$ cat src/rtl/forth_cpu.sv
// rtl/forth_cpu.sv - 16-bit J1-style Forth stack processor core
// TOS in a register, NOS/R from 16-deep on-chip stacks; one instruction per clock.
module forth_cpu (
   input  logic        clk,
   input  logic        reset,
   output logic [9:0]  iaddr,
   input  logic [15:0] idata,
   output logic [7:0]  daddr,
   output logic [15:0] ddata_write,
   input  logic [15:0] ddata_read,
   output logic        dwrite
);

   typedef enum logic {S_FETCH, S_EXEC} state_t;

   state_t      r_state, w_state_nxt;
   logic [9:0]  r_ip, w_ip_nxt, w_ip_inc;
   logic [15:0] r_tos, w_tos_nxt;
   logic [3:0]  r_psp, w_psp_nxt;
   logic [3:0]  r_rsp, w_rsp_nxt;
   logic [15:0] r_pstack [0:15];
   logic [15:0] r_rstack [0:15];

   logic [15:0] w_nos, w_r, w_alu;
   logic        w_pwe, w_rwe;
   logic [3:0]  w_pwa, w_rwa;
   logic [15:0] w_rwd;
   logic        w_dwrite;

   assign w_nos    = r_pstack[r_psp];
   assign w_r      = r_rstack[r_rsp];
   assign w_ip_inc = r_ip + 10'd1;

   always_comb begin
      w_alu = 16'h0000;
      case (idata[2:0])
         3'd0: w_alu = ~r_tos;
         3'd1: w_alu = {r_tos[15], r_tos[15:1]};
         3'd2: w_alu = (r_tos == 16'h0000) ? 16'hFFFF : 16'h0000;
         3'd3: w_alu = 16'h0000 - r_tos;
         3'd4: w_alu = w_nos & r_tos;
         3'd5: w_alu = w_nos | r_tos;
         3'd6: w_alu = w_nos ^ r_tos;
         3'd7: w_alu = w_nos + r_tos;
         default: w_alu = 16'h0000;
      endcase
   end

   always_comb begin
      w_state_nxt = S_EXEC;
      w_ip_nxt    = r_ip;
      w_tos_nxt   = r_tos;
      w_psp_nxt   = r_psp;
      w_rsp_nxt   = r_rsp;
      w_pwe       = 1'b0;
      w_pwa       = r_psp + 4'd1;
      w_rwe       = 1'b0;
      w_rwa       = r_rsp + 4'd1;
      w_rwd       = r_tos;
      w_dwrite    = 1'b0;

      if (r_state == S_EXEC) begin
         w_ip_nxt = w_ip_inc;
         if (!idata[15]) begin
            w_pwe     = 1'b1;
            w_psp_nxt = r_psp + 4'd1;
            w_tos_nxt = {1'b0, idata[14:0]};
         end else begin
            case (idata[14:13])
               2'b00: begin
                  w_psp_nxt = r_psp - 4'd1;
                  w_tos_nxt = w_nos;
                  if (r_tos == 16'h0000) w_ip_nxt = idata[9:0];
               end
               2'b01: w_ip_nxt = idata[9:0];
               2'b10: begin
                  w_rwe     = 1'b1;
                  w_rwd     = {6'b0, w_ip_inc};
                  w_rsp_nxt = r_rsp + 4'd1;
                  w_ip_nxt  = idata[9:0];
               end
               default: begin
                  case (idata[7:6])
                     2'b00:   w_tos_nxt = w_alu;
                     2'b01:   w_tos_nxt = r_tos;
                     2'b10:   w_tos_nxt = w_nos;
                     default: w_tos_nxt = w_r;
                  endcase
                  if (idata[9]) w_tos_nxt = ddata_read;
                  w_dwrite = idata[8];

                  case (idata[3:2])
                     2'b01: w_psp_nxt = r_psp - 4'd1;
                     2'b10: begin
                        w_pwe = 1'b1;
                        w_pwa = r_psp;
                     end
                     2'b11: begin
                        w_pwe     = 1'b1;
                        w_psp_nxt = r_psp + 4'd1;
                     end
                     default: ;
                  endcase

                  // Control flag only means return/execute for R-op 00/11.
                  if (idata[12] && idata[5:4] == 2'b00) begin
                     w_ip_nxt  = w_r[9:0];
                     w_rsp_nxt = r_rsp - 4'd1;
                  end else if (idata[12] && idata[5:4] == 2'b11) begin
                     w_rwe     = 1'b1;
                     w_rwd     = {6'b0, w_ip_inc};
                     w_rsp_nxt = r_rsp + 4'd1;
                     w_ip_nxt  = r_tos[9:0];
                  end else if (idata[5:4] == 2'b01) begin
                     w_rsp_nxt = r_rsp - 4'd1;
                  end else if (idata[5:4] == 2'b11) begin
                     w_rwe     = 1'b1;
                     w_rsp_nxt = r_rsp + 4'd1;
                  end
               end
            endcase
         end
      end
   end

   always_ff @(posedge clk or negedge reset) begin
      if (!reset) begin
         r_state <= S_FETCH;
         r_ip    <= 10'd0;
         r_tos   <= 16'h0000;
         r_psp   <= 4'd0;
         r_rsp   <= 4'd0;
      end else begin
         r_state <= w_state_nxt;
         r_ip    <= w_ip_nxt;
         r_tos   <= w_tos_nxt;
         r_psp   <= w_psp_nxt;
         r_rsp   <= w_rsp_nxt;
      end
   end

   always_ff @(posedge clk) begin
      if (w_pwe) r_pstack[w_pwa] <= r_tos;
      if (w_rwe) r_rstack[w_rwa] <= w_rwd;
   end

   // Next IP goes straight out so synchronous instruction RAM never bubbles.
   assign iaddr       = w_ip_nxt;
   assign daddr       = r_tos[7:0];
   assign dwrite      = w_dwrite;
   assign ddata_write = w_dwrite ? w_nos : 16'h0000;

endmodule

$ cat config.mk
export PLATFORM = ihp-sg13g2
export DESIGN_NAME = forth_cpu
export DESIGN_NICKNAME = d
export VERILOG_FILES = /design/src/rtl/forth_cpu.sv
export SDC_FILE = /design/constraint.sdc
export NUM_CORES = 1
export LEC_CHECK = 0
export BUFFER_PORTS_ARGS = -buffer_cell sg13g2_buf_4
export CAP_MARGIN = 20
export CORE_UTILIZATION = 56
export CTS_BUF_LIST = sg13g2_buf_8 sg13g2_buf_16
export DETAILED_ROUTE_END_ITERATION = 8
export PLACE_DENSITY = 0.83
export REMOVE_ABC_BUFFERS = 1
export SYNTH_ARGS = -nofsm -noshare
export SYNTH_HDL_FRONTEND = slang
export SYNTH_SLANG_ARGS = --single-unit
$ cat constraint.sdc
create_clock -name clk -period 2.1 [get_ports clk]
set_input_delay 0.21 -clock clk [delete_from_list [all_inputs] [get_ports clk]]
set_output_delay 0.21 -clock clk [all_outputs]
set_load 0.03 [all_outputs]
### Word-level counts from Yosys, hierarchy flattened

Memories as Yosys holds them, arrays and structs flattened.
Index checks and enable logic that the tools add are counted.

| storage, ports and cells | value |
|---|---|
| register bits after elaboration | 35 |
| RAM bits | 512 |
| bits of input ports | 34 |
| output and inout port bits | 35 |
| logic and storage cells | 104 |
| memories | 2 |

| cells by class | value |
|---|---|
| add/sub/neg operators | 7 |
| equality and inequality tests | 20 |
| multiplexer cells | 48 |
| bitwise operators | 5 |
| reductions and logical operators | 16 |

Memories:

| memory | depth | width | rd ports | clocked after memory_dff | wr ports | line | RTL |
|---|---|---|---|---|---|---|---|
| r_pstack | 16 | 16 | 1 | 0 | 1 | 21 | `logic [15:0] r_pstack [0:15];` |
| r_rstack | 16 | 16 | 1 | 0 | 1 | 22 | `logic [15:0] r_rstack [0:15];` |

Operator list:

| operator | count |
|---|---|
| 16-bit two-way mux | 8 |
| 16-bit one-hot mux with 8 select lines | 1 |
| 16-bit one-hot mux with 2 select lines | 2 |
| 10-bit two-way mux | 5 |
| 16-bit one-hot mux with 3 select lines | 1 |
| 4-bit two-way mux | 9 |
| 4-bit one-hot mux with 2 select lines | 3 |
| 10-bit one-hot mux with 2 select lines | 1 |
| 1-bit two-way mux | 17 |
| 16-bit adder | 1 |
| 16-bit AND | 1 |
| 16-bit logical NOT | 1 |
| 16-bit inverter | 1 |
| 16-bit bitwise OR | 1 |
| 1-bit by 16-bit subtractor with 16-bit output (first input constant) | 1 |
| 16-bit XOR | 1 |
| 3-bit == test (second input constant) | 4 |
| 10-bit by 1-bit adder with 10-bit output (second input constant) | 1 |
| 2-bit == test (second input constant) | 5 |
| 4-bit by 1-bit adder with 4-bit output (second input constant) | 2 |
| 2-bit by 1-bit == test with 1-bit output (second input constant) | 4 |
| 4-bit AND reduction | 2 |
| 4-bit by 1-bit subtractor with 4-bit output (second input constant) | 2 |
| 3-bit by 2-bit == test with 1-bit output (second input constant) | 2 |
| other kinds (14) | 20 |

### Longest topological paths before layout

Gate-level depths: netlist of run 1.

| depth | value |
|---|---|
| word-level depth | 10 |
| gate-level depth with buffers | 17 |
| depth with buffers taken out | 11 |

### Worst setup path after synthesis of run 1

Ideal clock, no wire load.

| path | value |
|---|---|
| path kind | register to register |
| start | reg r_psp[0] |
| end | reg r_tos[14] |
| library setup time | 127 ps |
| arrival time | 2013 ps |
| slack | -40 ps |
| cell stages (with the launch flop) | 16 |
| buffers on the path | 7 |
| period minus slack after synthesis | 2140 ps |
| cell sequence | dfrbpq_1 > buf_16 > buf_16 > buf_16 > buf_4 > buf_4 > buf_4 > mux4_1 > mux4_1 > buf_2 > nand3_1 > nand3_1 > nor3_1 > nand4_1 > a221oi_1 > a21oi_1 |

| on the way | value |
|---|---|
| cells in the longest elaborated chain, start to end | 7 |
| elaborated cells between the ends (all ways) | 10 |

RTL lines:

| element | line | RTL |
|---|---|---|
| from (decl) | 19 | `logic [3:0] r_psp, w_psp_nxt;` |
| from (signal assigned) | 137 | `r_psp <= w_psp_nxt;` |
| memory 16 x 16 bit (*) | - |  |
| 16-bit adder (tied with other cells) | 44 | `3'd7: w_alu = w_nos + r_tos;` |
| 16-bit one-hot mux with 8 select lines | 36 | `case (idata[2:0])` |
| 16-bit one-hot mux with 3 select lines | 83 | `case (idata[7:6])` |
| 16-bit two-way mux | 89 | `if (idata[9]) w_tos_nxt = ddata_read;` |
| 16-bit one-hot mux with 2 select lines (*) | 69 | `case (idata[14:13])` |
| 16-bit two-way mux (*) | 64 | `if (!idata[15]) begin` |
| to (signal assigned) | 136 | `r_tos <= w_tos_nxt;` |
| to (decl) | 18 | `logic [15:0] r_tos, w_tos_nxt;` |

Mark *: on every way between the ends. The rest lies on a longest branch, timed or not.
A chain may end at the register's enable or synchronous reset.

### Worst setup path in the final report of run 1

Same ends and word-level chain as after synthesis.

==> results of run 1 <==
## path summary, 6_finish.rpt
check                                 endpoint  slack (ns)  cells after the start
worst max-delay path                 r_tos[14]       -0.28                     18
worst min-delay path                  r_tos[4]        0.10                      1
worst max register to register       r_tos[14]       -0.28                     18
worst min register to register  r_rstack[9][1]        0.28                      2
max in group asynchronous            r_tos[13]        1.37                      3
min in group clk                      r_tos[4]        0.15                      3
## kinds of logic after synthesis
kind of cell              synth area share (%)
buffers and inverters                     6.38
xor gates and xnor gates                  1.16
muxes                                     17.3
other                                   0.0138
AOI/OAI and AO/OA                         11.6
DFF                                       51.0
and+or+nand+nor                           12.5
## synthesized netlist by cell type (41+ instances only)
| library cell | instances | area [µm²] |
|---|---|---|
| mux2_1 | 187 | 3390 |
| inv_1 | 50 | 272 |
| nor3_1 | 46 | 417 |
| dfrbpq_1 | 547 | 26800 |
| a221oi_1 | 41 | 595 |
| nor2_1 | 112 | 813 |
| o21ai_1 | 473 | 4290 |
| buf_1 | 282 | 2050 |
| nand3_1 | 49 | 445 |
| buf_2 | 50 | 454 |
| a21oi_1 | 77 | 699 |
| mux4_1 | 150 | 5720 |
| nand2_1 | 473 | 3430 |
## layer usage
metal	up-vias	wire [µm]	global-route usage, %
Metal5	-	100	0
Metal1	11600	-	-
Metal3	1795	48500	18.6
Metal2	11900	63300	36.0
Metal4	26	15000	2.43
## power breakdown
part / switching, W / internal [W] / total [W]
sequential: 0.00155 / 0.0192 / 0.0207
clock: 0.00329 / 0.00677 / 0.0101
combinational: 0.00715 / 0.00799 / 0.0151
total: 0.0120 / 0.0339 / 0.0459
## area by class of cell
class,instances,share of cell area [%]
timing repair buffer,614,9.83
multi-input combinational,1834,35.2
clock buffer,98,6.93
inverter,51,0.458
tie,513,5.80
sequential,547,41.8
## registers in the layout, summed over array words and instances, names as in the netlist
signal and flops:
r_pstack 256, r_rstack 256, r_tos 16, r_ip 10
r_psp 4, r_rsp 4, r_state 1
## worst register-to-register path, delay by kind of cell, from the launching register on
kind	cells	stage delay [ns]
buffers and inverters	7	0.65
AND/OR/NAND/NOR	4	0.53
multiplexers	3	0.46
AO/OA/AOI/OAI	4	0.41
flip-flops	1	0.20
## stage by stage
step | hold WS [ns] | TNS (ns)
final | 0.101 | -4.82
after global routing | 0.0573 | -8.94
after CTS | 0.0521 | -2.13
after detailed placement | 0.275 | -29.17
after global placement | 0.271 | -0.407
after floorplan | 0.262 | -673.49
## timing repair
action / 4_1_cts / 5_1_grt
pin swaps: 60 / 31
endpoints found under the setup margin: 254 / 81
gates resized for setup: 90 / 70
setup buffers: 62 / 26
==> results.md, run 1 <==
- Max incr delay on CP: 0.22 ns
- Setup violators final: 27
- CTS tree: built
- Tap Count: 0
- Starting Density: 56.8%
- Most frequent cells in the layout: 540 x dfrbpq_1, 513 x tiehi, 473 x o21ai_1
- First-pass GRT wire length: 187,000 µm
- Critical path fanouts, max: 7
- Area occupied by multi-input gates: 0.0226 mm²
- Vias in the first global route: 24.0k
- Register area: 0.0268 mm²
- CP bufs+invs: 7
- Fmax: 420 MHz
- Startpoint Class: register
- Worst EP required: 2.31 ns
- Pin count of the biggest net entering global routing: 17
- Peak VDD IR: 17,200 µV
- Final Hold Fails: 0
- Max-slew violations: 0
- Vias per inst: 6.92
- Hold Path Class: input pin to async pin
- Layout Nets: 3,681
- Number of antenna violations at the first check in global routing: 0
- Synth cell types: 36
- Top Family by Delay on Critical Path: buffers and inverters
- RD Place Congestion: 0.543
- Critical path capture point type: register
- Clock slew at reported path FFs: 0.03 ns
- Worst setup startpoint: r_psp[0]
- First-pass DRT Iterations: 5
- Final std cells w/o fill: 3,657
- Placed instance count: 3,488
- Status: complete, but fails checks
- Commonest non-fill, non-tap cell in the layout: dfrbpq_1
- # DRC: 0
- CTS Hold Bufs: 0
- Longest Clk Path Bufs: 3
- Ports: 69
- Measured slew at the worst slew-check pin: 0.433 ns
- Vias: 25.3k
- # fillers: 3,742
- Avg WL per Cell: 34.7 µm
- Sequential share of the synthesized area: 51.0%
- Die ar.: 0.116 mm²
- Cell Area, Synth: 0.0525 mm²
- Clock skew: 0.0140 ns
- Total GRT Usage: 13.8%
- Iteration-0 DRC Markers: 2,483
- Clock Sinks: 547
- Worst Path Arrival: 2.60 ns
- Clock network latency to the later pin of the worst-skew pair: 0.33 ns
- GRT overflow: 0
- Period utilisation layout: 113%
- Row cnt: 80
- Cts bufs inserted: 86
- Total Power: 0.0459 W
- Die Y: 341 µm
- Avg Cell Area, Syn: 18.8 µm²
- Chip Width: 341 µm
- Failing checks: fanout limit, setup timing
- R2R Path Start: r_psp[0]
- Share of layout cells above drive strength 1: 10.3%
- Tmin final: 2.38 ns
- Worst path slowest cell: nand4_1
- Pins over their fanout limit: 1
- Core Footprint: 0.0925 mm²
- Fin util: 69.4%
- Placement Setup Slack: -0.461 ns
- Final instance area: 0.0642 mm²
- N_diodes: 0
- Crit path kind: register to register
- Mapped Cells: 2,789
- CTS H-tree depth: 4
- CTS root buf: buf_16
- DPL Wire Length: 91,400 µm
- Register bit total from synthesis: 547
- WL final: 127,000 µm
- Number of port buffers: 68
- Synth Flop Type: dfrbpq_1
- DP Area: 0.0583 mm²
- Critical-path cell list: buf_8, buf_16, buf_16, mux2_1, mux4_1, or2_1, nand4_1, nand4_1, buf_1, nand3_1, buf_4, a21oi_2, buf_1, o21ai_1, a21oi_2, buf_1, mux2_1, a21oi_2
- P per Cell Area: 716 mW/mm²
- RSZ-0062 raised after global routing: yes
- P&R area growth vs syn: 22.1%
- Remaining antenna violation count: 0
- Synth Warn #: 1
- LEAKAGE: 2310 nW
- Headroom to the max-slew limit: 82.7%
- Fin worst setup slack: -0.283 ns
- MaxCap Viol Count: 0
No activity file was read; power rests on OpenSTA's default activity.
==> run 2: changes to the inputs <==
Settings changed: REMOVE_ABC_BUFFERS 1 to default.
==> run 2 against run 1 <==
Net effect: the flow still finishes with violations (fanout limit, setup timing); critical path depth decreased by 3; worst setup slack improved by 0.058 ns; core utilization decreased by 0.14 points; sequential share of layout area increased by 0.087 points; routed wire length decreased by 2.4%; non-clock buffer count increased by 1; combinational power about the same; global-route usage decreased by 0.36 points; first-iteration DRC count decreased by 6.9%; die area unchanged; via count decreased by 0.34%.
==> results.md, run 2 (same netlist as run 1, synthesis figures left out) <==
- Vias: 25.2k (-0.34%)
- Setup_tns: -3.20 ns (+1.62 ns)
- Critical path fanouts, max: 6 (-1)
- N_diodes: 0 (unchanged)
- Share of layout cells above drive strength 1: 10.5% (+0.16 points)
- Clock skew: 0.0100 ns (-0.00401 ns)
- R2R Path Start: r_psp[0]
- Final hold slack: 0.118 ns (+0.0166 ns)
- Worst setup startpoint: r_psp[0]
- Vias in the first global route: 23.9k (-0.52%)
- P per Cell Area: 714 mW/mm² (-0.21%)
- Failing checks: fanout limit, setup timing
- Placed instance count: 3,507 (+0.54%)
- Final Hold Fails: 0 (unchanged)
- RSZ-0062 raised after global routing: yes
- Final instance area: 0.0641 mm² (-0.20%)
- Measured slew at the worst slew-check pin: 0.442 ns (+0.00932 ns)
- Worst EP required: 2.30 ns (about the same)
- Worst path slowest cell: dfrbpq_2
- Critical-path cell list: buf_8, buf_16, buf_1, mux4_1, mux2_1, mux2_1, buf_2, nand3_1, a21oi_2, inv_1, a21oi_2, or4_1, and4_2, mux2_1, a22oi_1
- Max incr delay on CP: 0.22 ns (about the same)
- Worst Path Arrival: 2.52 ns (-0.08 ns)
- Row cnt: 80 (unchanged)
- WL final: 124,000 µm (-2.4%)
- Chip Width: 341 µm (unchanged)
- Iteration-0 DRC Markers: 2,311 (-6.9%)
- Top Registers: r_pstack: 256 flops, r_rstack: 256 flops, r_tos: 16 flops
- Vias per inst: 6.90 (-0.37%)
- Avg WL per Cell: 33.9 µm (-2.4%)
- Combinational fraction of design power: 32.8% (-0.2 points)
- Peak VDD IR: 20,500 µV (+19%)
- Status: complete, but fails checks
- Headroom to the max-slew limit: 82.4% (-0.37 points)
- Hold Path Class: input pin to async pin
- Number of antenna violations at the first check in global routing: 0 (unchanged)
- Fmax: 430 MHz (+2.5%)
- Tmin final: 2.32 ns (-0.0584 ns)
- CTS H-tree depth: 4 (unchanged)
- Clock network latency to the later pin of the worst-skew pair: 0.34 ns (about the same)
- Max-slew violations: 0 (unchanged)
- DP Area: 0.0583 mm² (about the same)
- Clock Sinks: 547 (unchanged)
- Total GRT Usage: 13.4% (-0.36 points)
- Fin worst setup slack: -0.224 ns (+0.0584 ns)
- Remaining antenna violation count: 0 (unchanged)
- Critical path capture point type: register
- Tap Count: 0 (unchanged)
- Cts bufs inserted: 86 (unchanged)
- Pins over their fanout limit: 1 (unchanged)
- Period utilisation layout: 111% (-2.8 points)
- LEAKAGE: 2310 nW (about the same)
- Sw power: 0.0118 W (-1.6%)
- First-pass DRT Iterations: 5 (unchanged)
- CTS tree: built
- Starting Density: 56.8% (unchanged)
- # fillers: 3,772 (+0.80%)
- GRT overflow: 0 (unchanged)
- Switching part of the total: 25.8% (-0.30 points)
- P&R area growth vs syn: 21.9%
- Number of port buffers: 68 (unchanged)
- Setup violators final: 24 (-11%)
- MaxCap Viol Count: 0 (unchanged)
- RD Place Congestion: 0.548 (+0.90%)
- CTS root buf: buf_16
- Share of power burned in registers: 45.3% (+0.2 points)
- Clk pwr share: 22.0% (about the same)
- Die Y: 341 µm (unchanged)
- DPL Wire Length: 88,900 µm (-2.7%)
- Most frequent cells in the layout: 539 x dfrbpq_1, 513 x tiehi, 473 x o21ai_1
- # DRC: 0 (unchanged)
- Final std cells w/o fill: 3,658 (+0.027%)
- First-pass GRT wire length: 183,000 µm (-2.1%)
- Crit path kind: register to register
- Core Footprint: 0.0925 mm² (unchanged)
- Die ar.: 0.116 mm² (unchanged)
- Worst path most repeated cell: mux2_1
- Layout Nets: 3,682 (+0.027%)
- Clock slew at reported path FFs: 0.03 ns (about the same)
- Internal power: 0.0339 W (about the same)
- Longest Clk Path Bufs: 3 (unchanged)
- Fin util: 69.3% (-0.14 points)
- Commonest non-fill, non-tap cell in the layout: dfrbpq_1
- Startpoint Class: register
- Ports: 69 (unchanged)
- Pin count of the biggest net entering global routing: 17 (unchanged)
-- run 2: power by group through the flow --
stage | registers [W] | clock network (W) | logic (W)
floorplan | 0.0200 | 0 | 0.0102
global placement | 0.0205 | 0 | 0.0127
detailed placement | 0.0207 | 0 | 0.0132
CTS | 0.0206 | 0.0100 | 0.0139
global route | 0.0209 | 0.0104 | 0.0158
finish | 0.0207 | 0.0101 | 0.0150
-- run 2: metrics by stage --
stage	total power, W	setup slack (ns)
6_report	0.0458	-0.224
5_1_grt	0.0472	-0.331
4_1_cts	0.0446	-0.202
3_5_place_dp	0.0338	-0.221
3_3_place_gp	0.0332	-0.162
2_1_floorplan	0.0302	0.000605
-- run 2: what timing repair did --
item / CTS / global route
hold buffers: 0 / 0
pin swaps: 47 / 43
resized for setup: 88 / 82
setup buffers: 44 / 26
setup endpoints to repair: 54 / 167
-- run 2: final timing paths --
| kind | endpoint | slack, ns | depth (start not counted) |
|---|---|---|---|
| min in group clk | r_tos[4] | 0.16 | 3 |
| min reg2reg | r_rstack[8][8] | 0.28 | 2 |
| max | r_tos[15] | -0.22 | 15 |
| max in group asynchronous | r_ip[7] | 1.49 | 3 |
| max reg2reg | r_tos[15] | -0.22 | 15 |
| min | r_psp[0] | 0.12 | 1 |
-- run 2: worst max-delay path: cells and delay by family (launching register included) --
family                 cells  cell delay [ns]
flip-flops                 1             0.22
buffers and inverters      5             0.48
AND/OR/NAND/NOR            3             0.47
multiplexers               4             0.64
AO/OA/AOI/OAI              3             0.35
-- run 2: per-layer routing --
metal / global-route usage [%] / routed length, µm
Metal4: 1.54 / 13100
Metal2: 35.7 / 63600
Metal5: 0.0323 / 439
Metal3: 18.3 / 46800
-- run 2: cell type report --
cell class                 instances  area, µm²  share of cell area (%)
sequential                       547      26800                    41.9
multi-input combinational       1834      22600                    35.3
timing repair buffer             615       6180                    9.65
clock buffer                      98       4450                    6.94
tie                              513       3720                    5.81
inverter                          51        288                   0.450
